--- src/rtl/qm_icache.sv ---
// qm_icache: direct-mapped instruction cache with 4-word lines.
// Misses are refilled one beat at a time from backing memory.
module qm_icache #(
    parameter int INDEX_BITS = 4
) (
    input  logic        sys_clk,
    input  logic        sys_rst_n,
    input  logic        enable,
    input  logic [31:0] address,
    input  logic        invalidate,
    output logic        hit,
    output logic        should_stall,
    output logic [31:0] data,
    output logic        mem_req,
    output logic [31:0] mem_addr,
    input  logic        mem_ack,
    input  logic [31:0] mem_data
);
    localparam int LINE_WORDS = 4;
    localparam int LINES = 1 << INDEX_BITS;
    localparam int TAG_BITS = 28 - INDEX_BITS;
    typedef enum logic {IDLE, FILL} state_t;
    state_t state, state_next;
    logic [LINES-1:0] valid;
    logic [TAG_BITS-1:0] tags [LINES];
    logic [31:0] words [LINES*LINE_WORDS];
    logic [27:0] fill_base;
    logic [1:0] beat;
    logic abort;
    logic [INDEX_BITS-1:0] idx, fill_idx;
    logic [TAG_BITS-1:0] tag;
    logic unused_offset;
    assign idx = address[INDEX_BITS+3:4];
    assign tag = address[31:INDEX_BITS+4];
    assign fill_idx = fill_base[INDEX_BITS-1:0];
    assign unused_offset = ^address[1:0];
    assign hit = valid[idx] && tags[idx] == tag;
    assign data = words[{idx, address[3:2]}];
    assign should_stall = enable && !hit;
    assign mem_req = state == FILL;
    assign mem_addr = mem_req ? {fill_base, beat, 2'b00} : '0;
    always_comb begin
        state_next = state;
        if (state == IDLE && should_stall) state_next = FILL;
        if (state == FILL && mem_ack && beat == 2'd3) state_next = IDLE;
    end
    always_ff @(posedge sys_clk) begin
        if (!sys_rst_n) begin
            state <= IDLE;
            valid <= '0;
            beat <= '0;
            abort <= 1'b0;
        end else begin
            state <= state_next;
            if (invalidate) valid <= '0;
            if (state == IDLE && should_stall) begin
                valid[idx] <= 1'b0;
                beat <= '0;
                abort <= 1'b0;
            end
            if (state == FILL) begin
                if (invalidate) abort <= 1'b1;
                if (mem_ack) beat <= beat + 2'd1;
                // a flush seen at any point of the burst leaves the line invalid
                if (mem_ack && beat == 2'd3 && !abort && !invalidate) valid[fill_idx] <= 1'b1;
            end
        end
    end
    always_ff @(posedge sys_clk) begin
        if (state == IDLE && should_stall) fill_base <= address[31:4];
        if (state == FILL && mem_ack) words[{fill_idx, beat}] <= mem_data;
        if (state == FILL && mem_ack && beat == 2'd3) tags[fill_idx] <= fill_base[27:INDEX_BITS];
    end
endmodule

--- config.mk ---
export PLATFORM = asap7
export DESIGN_NAME = qm_icache
export DESIGN_NICKNAME = d
export VERILOG_FILES = /design/src/rtl/qm_icache.sv
export SDC_FILE = /design/constraint.sdc
export NUM_CORES = 2
export LEC_CHECK = 0
export BUFFER_PORTS_ARGS = -buffer_cell BUFx2_ASAP7_75t_R
export CAP_MARGIN = 20
export CORE_ASPECT_RATIO = 0.7
export CORE_UTILIZATION = 54
export CORNER = TC
export CTS_CLUSTER_DIAMETER = 40
export DETAILED_ROUTE_END_ITERATION = 8
export GPL_ROUTABILITY_DRIVEN = 1
export PLACE_DENSITY = 0.75
export SLEW_MARGIN = 20
export SYNTH_ARGS = -nofsm -noshare
export SYNTH_HDL_FRONTEND = slang
export SYNTH_SLANG_ARGS = --single-unit
--- constraint.sdc ---
# times in ps, capacitances in fF
create_clock -name sys_clk -period 500 [get_ports sys_clk]
set_clock_uncertainty 15 [all_clocks]
set_input_delay 75 -clock sys_clk [delete_from_list [all_inputs] [get_ports sys_clk]]
set_output_delay 75 -clock sys_clk [all_outputs]
set_load 5 [all_outputs]
==> reports/results.txt <==
Most frequent cells in the layout = DFFHQNx1 (2479), AO21x1 (2403), NOR2x1 (2089)
Most used cell, CP = OA211x2
Post-synthesis adder-cell area fraction = 0
First-pass GRT wire length = 68.1 mm
Global Route Usage Sum = 0.167
Slowest CP cell = DFFHQNx1
RSZ-0062 raised after global routing = true
Via count = 127000
Per-cell routed wire length = 3.43 um
Final hold violation count = 0
Post-Syn Area = 1690 sq um
CTS tree = done
Fin worst setup slack = -83.2 ps
Core box area = 3100 sq um
Worst-Skew Late Latency = 125 ps
Post-route ant nets = 0
Num ports = 136
Pin count of the biggest net entering global routing = 69
Async SR Flop Fraction = 0
Crit share post-route = 1.17
Post-synthesis sequential area ratio = 0.429
Failing checks = setup timing
Clk sink count = 2480
Final wirelength = 49.3 mm
CTS clk-pin slew, worst paths = 19 ps
GRT overflow = 0
Critical path cell sequence = AND2x2 > AO211x2 > OA211x2 > OA33x2 > OA222x2 > OA211x2 > OA211x2 > AND3x4 > NOR2x2 > BUFx6f
Reg2Reg Capture Point = valid[7]
Max-slew violation count = 0
Max transition margin = 0.209
Largest family of logic cells by synthesized area = compound AO/OA/AOI/OAI gates
FP Rows = 172
Peak VDD IR = 4670 uV
Critical path launch point = tags[3][22]
Ys flop type = DFFHQNx1
Crit. End Element = primary output
Final setup fails = 34
GPL Wtd Cong = 0.626
Critical Path Start Type = flip-flop
Setup TNS = -920 ps
Leakage = 1.78 uW
Vias/cell = 8.79
Die area = 3350 sq um
# H-tree levels = 3
Source of the worst register-to-register timing path = tags[3][22]
Post-synthesis compound-gate area fraction = 0.257
Share of cells above drive strength 1 = 0.251
Cell depth of the worst flop-to-flop path = 12
Post-DP HPWL = 32.9 mm
Worst min path class = in -> reg
Minimum clock period = 583 ps
Status = finished with violations
Port-buffer cells = 131
Die width = 68.8 um
Synth warn = 1
Crit-path max FO = 2
Inst Count DP = 13800
Simple-Gate Fraction of Synth Area = 0.224
Hold_sp = mem_data[24]
Worst-margin pin slew = 253 ps
Layout Nets = 13800
Diodes inserted = 0
Cell Pwr Density = 8060 nW/um^2
Worst Hold Depth = 4
Post-synthesis xor/xnor area fraction = 0.000951
Library cells used by synthesis = 41
Height of the die = 48.7 um
CTS Buf Count = 117
Mapped Cells = 13600
Drt drc = 0
Crit path kind = reg -> out
Root Driver = BUFx16f
Most common cell after layout, fill and taps aside = DFFHQNx1
P&R area growth vs syn = 8.63%
Initial core utilization = 0.544
Worst path arrival time = 493 ps
Crit path buf inv count = 1
Synth Register Bits = 2480
Vias in the first global route = 107000
Worst R2R Setup Slack = 3 ps
Family with the most delay on the worst path = compound AO/OA/AOI/OAI gates
Mean post-synth cell area = 0.124 sq um
Fmax achieved = 1.71 GHz
Finished Layout Cells = 14400
DR iter-0 viols = 3734
TritonRoute pass-1 iters = 5
Max incr delay on CP = 56 ps
Clock Path Buffers = 3
Max-Cap Viols = 0
Worst Hold Path EP = words[54][24]
CP required = 410 ps
[cell type report]
cell class                      count  area, sq um
Clock buffer                      200         64.7
Tie cell                            2       0.0875
Sequential cell                  2480          723
Inverter                         1193         52.9
Timing Repair inverter              2        0.175
Tap cell                          518         15.1
Clock inverter                     20         2.97
Fill cell                       14400         1270
Timing Repair Buffer             1342          158
Multi-Input combinational cell   8640          814
[synth_stat cells (15+ instances only)]
cell         n  area (sq um)
NAND2x1   1279           112
OAI21x1     65          7.58
OA211x2   1076           126
AND2x2     314          27.5
BUFx3       17          1.49
AO33x2      23          3.35
OR5x1       15          1.75
AO21x1    2419           212
AOI21x1    263          30.7
OR4x1       53          5.41
DFFHQNx1  2480           723
AO32x1      33          3.85
AO22x1      24          3.15
OR3x1      228          19.9
OA21x2     384          39.2
NOR2x1    2091           183
INVx1     1191          52.1
AND3x1     250          21.9
BUFx2     1297          94.6
OR2x2       40          3.50
[state kept, by name (all words and copies together), names as in the netlist]
register / flops
tags: 384
abort: 1
words: 2048
mem_req: 1
beat: 2
valid: 16
fill_base: 28
[report_power, final]
| group | internal, uW | switching [uW] |
|---|---|---|
| Sequential | 6880 | 461 |
| Combinational | 1340 | 1130 |
| Clock | 2870 | 2080 |
[worst reg2reg max path: cells and delay by family, from the launching register on]
family                 cells  stage delay [ps]
AO/OA/AOI/OAI              8              287
AND/OR/NAND/NOR            2               70
buffers and inverters      2               57
flip-flops                 1               56
[worst max path at each step]
| stage | to | cells after the start | slack (ps) |
|---|---|---|---|
| 2_1_floorplan | data[0] | 12 | 0.5 |
| 3_3_place_gp | valid[6] | 14 | -56 |
| 3_5_place_dp | data[26] | 11 | -56 |
| 4_1_cts | should_stall | 10 | -96 |
| 5_1_grt | should_stall | 10 | -90 |
| 6_report | should_stall | 10 | -83 |
[metrics by stage]
| step | setup WS (ps) | power (uW) | util | hold WS [ps] | area [sq um] |
|---|---|---|---|---|---|
| final | -83.2 | 14800 | 0.591 | 15.7 | 1830 |
| after global routing | -89.7 | 15000 | 0.591 | 14.0 | 1830 |
| after detailed placement | -56.4 | 9840 | 0.551 | 37.5 | 1710 |
| after floorplan | 0.485 | 9460 | - | 35.7 | 1690 |
| after global placement | -56.5 | 9800 | 0.551 | 36.7 | 1710 |
| after CTS | -95.8 | 14600 | 0.582 | 0.438 | 1800 |
[timing repair]
action                                 CTS  global route
setup endpoints to repair               34            41
pin swaps                               84            87
cloned                                  12            37
endpoints found under the hold margin  268            13
hold buffers                           120             2
resized for setup                      217           223
setup buffers                           93            99
[metal layers]
| metal | global-route usage | routed length, um | vias to the layer above |
|---|---|---|---|
| M7 | 0.000624 | 27 | - |
| M2 | 0.393 | 16000 | 68500 |
| M3 | 0.317 | 21900 | 11800 |
| M6 | 0.0000547 | 52 | 12 |
| M4 | 0.0788 | 9800 | 1095 |
| M1 | - | - | 45100 |
| M5 | 0.0326 | 1570 | 60 |
[logic make-up (layout without fill, tap and decap cells)]
kind of cell | after synthesis | in the layout
flip-flops | 2480 | 2480
AND/OR/NAND/NOR | 4295 | 4295
AO/OA/AOI/OAI | 4335 | 4335
other | 1 | 2
XOR/XNOR | 10 | 10
buffers and inverters | 2520 | 2757
(Power assumes the default switching activity.)
